--- config.mk ---
export PLATFORM = asap7
export DESIGN_NAME = lfsr_encrypt_engine
export DESIGN_NICKNAME = d
export VERILOG_FILES = /design/src/rtl/lfsr_encrypt_engine.sv
export SDC_FILE = /design/constraint.sdc
export NUM_CORES = 1
export LEC_CHECK = 0
export BUFFER_PORTS_ARGS = -buffer_cell BUFx2_ASAP7_75t_R
export CAP_MARGIN = 20
export CORE_ASPECT_RATIO = 0.5
export CORE_MARGIN = 1
export CORE_UTILIZATION = 30
export CORNER = BC
export DETAILED_ROUTE_END_ITERATION = 7
export GPL_TIMING_DRIVEN = 0
export PLACE_DENSITY_LB_ADDON = 0.08
export SLEW_MARGIN = 25
export SYNTH_ARGS = -nofsm -noshare
export SYNTH_HDL_FRONTEND = slang
export SYNTH_SLANG_ARGS = --single-unit
export TNS_END_PERCENT = 50
--- constraint.sdc ---
# times in ps, capacitances in fF
create_clock -name clk -period 740 [get_ports clk]
set_input_delay 148 -clock clk [delete_from_list [all_inputs] [get_ports clk]]
set_output_delay 148 -clock clk [all_outputs]
set_load 10 [all_outputs]
--- src/rtl/lfsr_encrypt_engine.sv ---
// Message encrypter: pads a plaintext to 64 bytes, XORs each byte with a 7-bit LFSR stream, and writes the ciphertext with even parity in bit 7.
// Latency: 131 cycles from an accepted start to the last write; done follows on the next cycle.
// No backpressure: the memory port is combinational, and a start seen while busy is ignored.
module lfsr_encrypt_engine #(
   parameter int          MSG_BASE = 0,
   parameter int          MSG_MAX  = 61,
   parameter int          CFG_BASE = 61,
   parameter int          OUT_BASE = 64,
   parameter int          NBYTES   = 64,
   parameter logic [7:0]  PAD_CHAR = 8'h20
) (
   input  logic       clk,
   input  logic       rst,
   input  logic       start,
   output logic       done,
   output logic       busy,
   output logic [7:0] mem_addr,
   input  logic [7:0] mem_rdata,
   output logic       mem_wen,
   output logic [7:0] mem_wdata
);

   typedef enum logic [2:0] {
      S_IDLE, S_CFG0, S_CFG1, S_CFG2, S_RD, S_WR, S_DONE
   } state_t;

   state_t     state_q, state_d;
   logic [6:0] cnt_q,   cnt_d;
   logic [3:0] pre_q,   pre_d;
   logic [6:0] ptrn_q,  ptrn_d;
   logic [6:0] lfsr_q,  lfsr_d;
   logic [7:0] p_q,     p_d;

   logic [7:0] j;
   logic       in_msg;
   logic [6:0] c;

   always_comb begin
      state_d   = state_q;
      cnt_d     = cnt_q;
      pre_d     = pre_q;
      ptrn_d    = ptrn_q;
      lfsr_d    = lfsr_q;
      p_d       = p_q;
      mem_addr  = '0;
      mem_wen   = 1'b0;
      mem_wdata = '0;
      done      = (state_q == S_DONE);
      busy      = (state_q != S_IDLE) && (state_q != S_DONE);

      // j is one bit wider than the counter; the explicit i >= pre test keeps leading-pad bytes from wrapping into the message.
      j      = {1'b0, cnt_q} - {4'b0000, pre_q};
      in_msg = (cnt_q >= {3'b000, pre_q}) && (j < 8'(MSG_MAX));
      c      = p_q[6:0] ^ lfsr_q;

      case (state_q)
         S_IDLE, S_DONE: begin
            if (start) begin
               state_d = S_CFG0;
               cnt_d   = '0;
            end
         end
         S_CFG0: begin
            mem_addr = 8'(CFG_BASE);
            pre_d    = mem_rdata[3:0];
            state_d  = S_CFG1;
         end
         S_CFG1: begin
            mem_addr = 8'(CFG_BASE + 1);
            ptrn_d   = mem_rdata[6:0];
            state_d  = S_CFG2;
         end
         S_CFG2: begin
            mem_addr = 8'(CFG_BASE + 2);
            // An all-zero seed would lock the LFSR, so it is replaced by 1.
            lfsr_d   = (mem_rdata[6:0] == 7'h00) ? 7'h01 : mem_rdata[6:0];
            state_d  = S_RD;
         end
         S_RD: begin
            if (in_msg) begin
               mem_addr = 8'(MSG_BASE) + j;
               p_d      = mem_rdata;
            end else begin
               p_d      = PAD_CHAR;
            end
            state_d = S_WR;
         end
         S_WR: begin
            mem_addr  = 8'(OUT_BASE) + {1'b0, cnt_q};
            mem_wen   = 1'b1;
            mem_wdata = {^c, c};
            lfsr_d    = {lfsr_q[5:0], ^(lfsr_q & ptrn_q)};
            if (cnt_q == 7'(NBYTES - 1)) begin
               state_d = S_DONE;
            end else begin
               cnt_d   = cnt_q + 7'd1;
               state_d = S_RD;
            end
         end
         default: state_d = S_IDLE;
      endcase
   end

   always_ff @(posedge clk) begin
      if (rst) begin
         state_q <= S_IDLE;
         cnt_q   <= '0;
         pre_q   <= '0;
         ptrn_q  <= '0;
         lfsr_q  <= '0;
         p_q     <= '0;
      end else begin
         state_q <= state_d;
         cnt_q   <= cnt_d;
         pre_q   <= pre_d;
         ptrn_q  <= ptrn_d;
         lfsr_q  <= lfsr_d;
         p_q     <= p_d;
      end
   end

endmodule

Yosys cells after proc, flatten, opt, wreduce, memory -nomap -nowiden --
Index checks and enable logic that the tools add are counted. Widths: inputs -> output; s select.
Word-level totals: bits in latches 0, bits in writable memories 0, memories 0, logic and storage cells 47, bits in read-only memories 0, bits in registers 35, output and inout port bits 19
Operators by class: divide/modulo/power cells 0, order comparisons 2, multiplexer cells 13, reductions and logical operators 11, equal/unequal tests 10, multipliers 0, bitwise operators 2, add/sub/neg operators 3, shift-type cells 0
Operators by type and width (count):
- $pmux 8 s5 | 1
- $mux 7 | 4
- $pmux 7 s2 | 2
- $pmux 3 s6 | 1
- $mux 8 | 2
- $reduce_xor 7->1 | 2
- $eq 3x3->1 const B | 3
- $add 7x7->8 const A | 1
- $lt 8x6->1 const B | 1
- $sub 7x4->8 | 1
- $add 7x1->7 const B | 1
- $and 7x7->7 | 1
- $eq 7x6->1 const B | 1
- $ge 7x4->1 | 1
- $logic_not 7->1 | 1
- $xor 7x7->7 | 1
- $eq 3x2->1 const B | 2
- $ne 2x2->1 const B | 2
- $reduce_bool 2->1 | 2
- $eq 3x1->1 const B | 1
- $logic_not 3->1 | 1
- $mux 3 | 1
- $ne 3x3->1 const B | 1
- $reduce_and 3->1 | 1
- 5 further kinds | 6

Depth between registers and ports, before layout --
Gate-level depths: netlist of the first run.
word-level depth 5, depth in mapped cells 11

Worst setup path after synthesis of the first run --
No wires, ideal clock.
path kind register -> output, from register cnt_q[0], to output mem_addr[4], stages on the path, launching flop included 12, arrival 309.1 ps, setup slack 282.9 ps, cells stage by stage DFFHQNx1 -> BUFx3 -> INVx1 -> OR2x2 -> FAx1 -> OR2x4 -> AO221x2 -> AOI22x1 -> OA211x2 -> AOI22x1 -> OA31x2 -> AO22x1
Between the ends: word-level cells in the longest chain between the ends 5
Ends and longest elaborated chain:
- start, declared | line 28 | logic [6:0] cnt_q, cnt_d;
- start signal, assigned | line 114 | cnt_q <= cnt_d;
- $sub 7x4->8 | line 52 | j = {1'b0, cnt_q} - {4'b0000, pre_q};
- $lt 8x6->1 | line 53 | in_msg = (cnt_q >= {3'b000, pre_q}) && (j < 8'(MSG_MAX));
- $logic_and 1x1->1 | line 53
- $mux 8 | line 80 | if (in_msg) begin
- $pmux 8 s5 * | line 56 | case (state_q)
- end, declared | line 17 | output logic [7:0] mem_addr,
Every way passes the cells marked *; elsewhere a longest branch is shown, timed or not.

Worst setup path after layout of the first run --
Ends and elaborated chain as after synthesis.

==> results.json, run 1 <==
{
  "grt_max_degree": 11,
  "crit_chain": "BUFx3, INVx1, OR2x2, FAx1, OR2x4, AO221x2, AOI22x1, OA211x2, AOI22x1, OA31x2, AO22x1, BUFx2",
  "worstSkewPairLatency_ps": 41,
  "cts_setup_buffers": 0,
  "portBuffers": 27,
  "syn_nets": 271,
  "track_usage_pct": 6.42,
  "start_kind": "register",
  "worst_pin_slew_ps": 78.0,
  "syn_inst": 259,
  "async_flop_share_pct": 0,
  "grt_pass1_vias": 2323,
  "die_w_um": 17.0,
  "rows": 27,
  "area_growth_pct": 13.1,
  "ys_types": 38,
  "outcome": "finished clean",
  "syn_area_per_cell_um2": 0.131,
  "drv_cap": 0,
  "final_core_util_pct": 35.1,
  "netlist.area_leader.share_pct": 30.1,
  "initial_utilization_pct": 31.0,
  "syn_area_um2": 33.9,
  "cp.required_ps": 592,
  "cts_buffers": 5,
  "maxSlewHeadroom_pct": 75.6,
  "period_needed_ps": 535,
  "die_y_um": 9.52,
  "crit_slowest_cell": "FAx1",
  "grt_overflow": 0,
  "setup_viol": 0,
  "gp_congestion": 0.538,
  "h-tree-depth": 2,
  "rsz0062_at_grt": "no",
  "vias": 2515,
  "die_area_um2": 162,
  "post_dp_cell_area_um2": 37.5,
  "end_kind": "output port",
  "drt_iter0_markers": 43,
  "slew_violations": 0,
  "drive_gt1_share_pct": 43.9,
  "antenna_cells": 0,
  "synth.ff_latch_count": 35,
  "core_area_um2": 109,
  "hp-class": "register to register",
  "crit_arrival_ps": 387,
  "synthTopCellsByArea": "DFFHQNx1, XNOR2x2, OA211x2, NAND2x1, NOR2x1",
  "p_per_area_mw_per_mm2": 5520,
  "timing.final.crit_share_pct": 72.3,
  "finalHoldViolCount": 0,
  "ys_seq_area_share_pct": 30.1,
  "max_stage_delay_ps": 38,
  "p_total_mw": 0.212,
  "ir_drop_mv": 1.22,
  "routed_wl_um": 814,
  "synth_top_cell_by_area": "DFFHQNx1",
  "fin_ws_ps": 205,
  "worstSetupPathType": "register to output port",
  "worstPathMaxFanout": 10,
  "yosys_warnings": 1,
  "hpwl_um": 605,
  "routedWlPerCell_um": 2.34,
  "power_leakage_nw": 24.9,
  "worst_path_most_repeated_cell": "AOI22x1",
  "cts_hold_buf": 0,
  "seq_area_um2": 10.2,
  "yosysMostFrequentCell": "DFFHQNx1",
  "io_pins": 30,
  "cts.sinks": 35,
  "postLayoutCellArea_um2": 38.4,
  "clk_pin_slew_ps": 17,
  "clockRootBuffer": "BUFx4",
  "dr.pass1.iters": 3,
  "pre_cts_ws_ps": 253,
  "cts_tree": "built",
  "fmax_mhz": 1870,
  "finalNetCount": 305,
  "synth.cells.most_frequent": "DFFHQNx1, NAND2x1, INVx1, NOR2x1, XNOR2x2",
  "grt_pass1_wl_mm": 1.26,
  "ant_nets": 0,
  "cts.path.max_buffers": 2,
  "routed_via_density": 7.23,
  "synthFlopType": "DFFHQNx1",
  "drc": 0,
  "ctsResizeCount": 0,
  "skew_ps": 2.13,
  "fill_cells": 551,
  "fin_setup_tns_ps": 0,
  "multiInputGateArea_um2": 21.2
}
==> registers in the layout, indices dropped and copies added (netlist names) <==
name / cells
cnt_q: 7
lfsr_q: 7
ptrn_q: 7
pre_q: 4
state_q: 3
p_q: 7
==> power by group <==
part	switching, mW	internal, mW
registers	0.00504	0.0788
clock network	0.0254	0.0287
logic	0.0402	0.0334
==> cells in the final DEF (no fill, tap or decap), types with 2 or more instances in the layout <==
| cell type | count |
|---|---|
| OAI21x1 | 5 |
| AND2x2 | 8 |
| AND3x1 | 6 |
| XNOR2x2 | 22 |
| AO221x1 | 3 |
| OR3x1 | 10 |
| OA21x2 | 6 |
| NAND2x1 | 24 |
| DFFHQNx1 | 35 |
| AOI21x1 | 3 |
| AO32x1 | 8 |
| OR4x1 | 4 |
| AOI211x1 | 7 |
| INVx2 | 2 |
| NOR2x1 | 22 |
| OR2x2 | 3 |
| AO21x1 | 6 |
| AOI22x1 | 5 |
| XOR2x2 | 4 |
| OA211x2 | 21 |
| BUFx6f | 2 |
| AO221x2 | 3 |
| BUFx2 | 42 |
| BUFx4 | 5 |
| INVx1 | 22 |
| BUFx3 | 2 |
==> path summary, 6_finish.rpt <==
| kind | from | to | slack [ps] | depth (start not counted) |
|---|---|---|---|---|
| hold / removal | p_q[5] | p_q[5] | 47 | 1 |
| setup / recovery | cnt_q[0] | mem_addr[4] | 205 | 12 |
| setup reg to reg | cnt_q[0] | p_q[4] | 416 | 11 |
| hold reg to reg | p_q[5] | p_q[5] | 47 | 1 |
==> stage by stage <==
stage	hold WS [ps]	instances
2_1_floorplan	43.3	259
3_3_place_gp	45.3	340
3_5_place_dp	45.9	340
4_1_cts	46.6	348
5_1_grt	48.6	348
6_report	46.5	348
==> area by class of cell <==
type / count / share of cell area [%]
timing repair buffer: 27 / 5.13
buffer: 17 / 3.69
tap: 54 / 4.10
clock buffer: 8 / 2.32
multi-input combinational: 182 / 55.2
inverter: 25 / 3.00
sequential: 35 / 26.6
==> logic make-up after synthesis <==
| family | after synthesis | synth area share [%] |
|---|---|---|
| and+or+nand+nor | 83 | 22.3 |
| AOI/OAI and AO/OA | 72 | 27.1 |
| buffers and inverters | 42 | 7.56 |
| DFF | 35 | 30.1 |
| xor gates and xnor gates | 26 | 12.3 |
| adders and majority gates | 1 | 0.602 |
==> critical path: cells and delay by family (launching register included) <==
family | cells | cell delay [ps]
AOI/OAI and AO/OA | 6 | 146
DFF | 1 | 37
and+or+nand+nor | 2 | 55
adders and majority gates | 1 | 38
buffers and inverters | 3 | 63
==> per-layer routing <==
layer | vias up | routed length, um | GRT usage [%] | part of all wire (%)
M6 | 0 | 0 | 0 | 0
M7 | - | 0 | 0 | 0
M3 | 99 | 370 | 11.9 | 45
M4 | 25 | 46 | 1.71 | 5.7
M5 | 0 | 22 | 1.59 | 2.7
M1 | 970 | - | - | -
M2 | 1421 | 374 | 16.0 | 46
(Power assumes the default switching activity.)
==> run 2: changes to the inputs <==
- clock period: 740 -> 490 ps (I/O delays scaled with it)
==> run 2 against run 1 <==
- combinational power increased by 54%
- critical path depth grew 1
- worst hold slack lost 0.36 ps
- wire length grew 0.49%
- cell count is 0.57% higher
- via count up 0.60%
- global-route usage unchanged
- flip-flop and latch count is the same
- clock power up 52%
- non-clock buffer count up 2
- design area rose by 0.46%
- worst setup slack worse by 190 ps
- largest power group unchanged
==> results.json, run 2 (synthesis results as in run 1) <==
{
  "outcome": "finished clean",
  "p_per_area_mw_per_mm2": 8350,
  "routed_wl_um": 818,
  "final_cell_mix": "BUFx2, DFFHQNx1, NAND2x1",
  "start_kind": "register",
  "drive_gt1_share_pct": 44.3,
  "power.switching_mw": 0.107,
  "routedWlPerCell_um": 2.34,
  "ctsResizeCount": 0,
  "portBuffers": 27,
  "cts_hold_buf": 0,
  "fill_cells": 552,
  "routed-wl-m4_um": 43,
  "crit_slowest_cell": "AO222x2",
  "area_growth_pct": 13.6,
  "end_kind": "output port",
  "grt_pass1_wl_mm": 1.26,
  "worst_pin_slew_ps": 53.7,
  "clockRootBuffer": "BUFx4",
  "finalNetCount": 307,
  "drc": 0,
  "worstSetupPathType": "register to output port",
  "die_area_um2": 162,
  "finalNonFillerCells": 350,
  "switching_share_pct": 33.4,
  "antenna_cells": 0,
  "grt_overflow": 0,
  "power_leakage_nw": 25.0,
  "hold_ws_ps": 46.2,
  "grt_max_degree": 11,
  "path_buf_inv": 4,
  "dp_cells": 340,
  "crit_chain": "BUFx3, INVx1, OR2x2, FAx1, BUFx3, AND2x2, AO221x2, AOI22x1, OA211x2, AOI22x1, OA31x2, AO222x2, BUFx2",
  "crit_arrival_ps": 373,
  "skew_ps": 2.32,
  "initial_utilization_pct": 31.0,
  "cts_setup_buffers": 0,
  "wl_m2_um": 380,
  "timing.final.crit_share_pct": 96.1,
  "core_area_um2": 109,
  "rows": 27,
  "slew_violations": 0,
  "fmax_mhz": 2120,
  "hp-class": "register to register",
  "m3_length_um": 371,
  "cp.required_ps": 392,
  "p_total_mw": 0.322,
  "cts_tree": "built",
  "grt_pass1_vias": 2323,
  "io_pins": 30,
  "critical-path-top-delay-family": "compound AO/OA/AOI/OAI gates",
  "max_stage_delay_ps": 36,
  "die_w_um": 17.0,
  "internal-power_mw": 0.214,
  "worstSkewPairLatency_ps": 42,
  "power_frac_seq_pct": 39.3,
  "ir_drop_mv": 1.84,
  "routed_via_density": 7.23,
  "vias": 2530,
  "pwr-share-clk_pct": 25.5,
  "cts.sinks": 35,
  "die_y_um": 9.52,
  "finalHoldViolCount": 0,
  "drt_iter0_markers": 54,
  "worstPathMaxFanout": 10,
  "track_usage_pct": 6.42,
  "maxSlewHeadroom_pct": 83.2,
  "comb_power_share_pct": 35.2,
  "drv_cap": 0,
  "gp_congestion": 0.538,
  "h-tree-depth": 2,
  "clk_pin_slew_ps": 17,
  "dr.pass1.iters": 3,
  "fin_setup_tns_ps": 0,
  "period_needed_ps": 471,
  "hpwl_um": 605,
  "final_common_cell": "BUFx2",
  "cts_buffers": 5,
  "cts.path.max_buffers": 2,
  "ant_nets": 0,
  "rsz0062_at_grt": "no",
  "setup_viol": 0
}
## run 2: final cells by class
type	instances	area, um2	share of cell area [%]
Clock buffer	8	0.889	2.31
Tap cell	54	1.57	4.09
Multi-Input combinational cell	182	21.2	54.9
Timing Repair Buffer	29	2.14	5.56
Inverter	25	1.15	2.99
Sequential cell	35	10.2	26.5
Buffer	17	1.41	3.67
## run 2: path summary, 6_finish.rpt
| check | end | cells after the start | startpoint | slack [ps] |
|---|---|---|---|---|
| setup / recovery | mem_addr[1] | 13 | cnt_q[0] | 19 |
| hold / removal | lfsr_q[6] | 1 | lfsr_q[6] | 46 |
| setup reg to reg | p_q[4] | 12 | cnt_q[0] | 181 |
| hold reg to reg | lfsr_q[6] | 1 | lfsr_q[6] | 46 |
## run 2: metal layers
metal | part of all wire, % | global-route usage [%]
M2 | 46 | 16.0
M3 | 45 | 11.9
M4 | 5.3 | 1.71
M5 | 2.7 | 1.59
M6 | 0 | 0
M7 | 0 | 0
## run 2: worst register-to-register path, stage delays in order, from the launching register on
cell and delay, ps:
DFFHQNx1 37, BUFx3 19, INVx1 17, OR2x2 23
FAx1 26, BUFx3 23, AND2x2 15, AO221x2 19
AOI22x1 14, OA211x2 32, AOI22x1 15, OA31x2 34
AO32x1 25
## run 2: per-stage QoR
step                util, %  instance area [um2]  setup WS [ps]
floorplan                 -                 33.9           82.9
global placement       34.2                 37.5           52.0
detailed placement     34.2                 37.5           53.2
CTS                    35.1                 38.4           5.18
global route           35.2                 38.5           5.30
finish                 35.2                 38.5           19.0
## run 2: power by group through the flow
| stage | sequential, mW | clock, mW | combinational, mW |
|---|---|---|---|
| final | 0.127 | 0.0820 | 0.113 |
| after global routing | 0.127 | 0.0857 | 0.118 |
| after CTS | 0.127 | 0.0829 | 0.112 |
| after detailed placement | 0.131 | 0 | 0.112 |
| after global placement | 0.131 | 0 | 0.111 |
| after floorplan | 0.130 | 0 | 0.0951 |
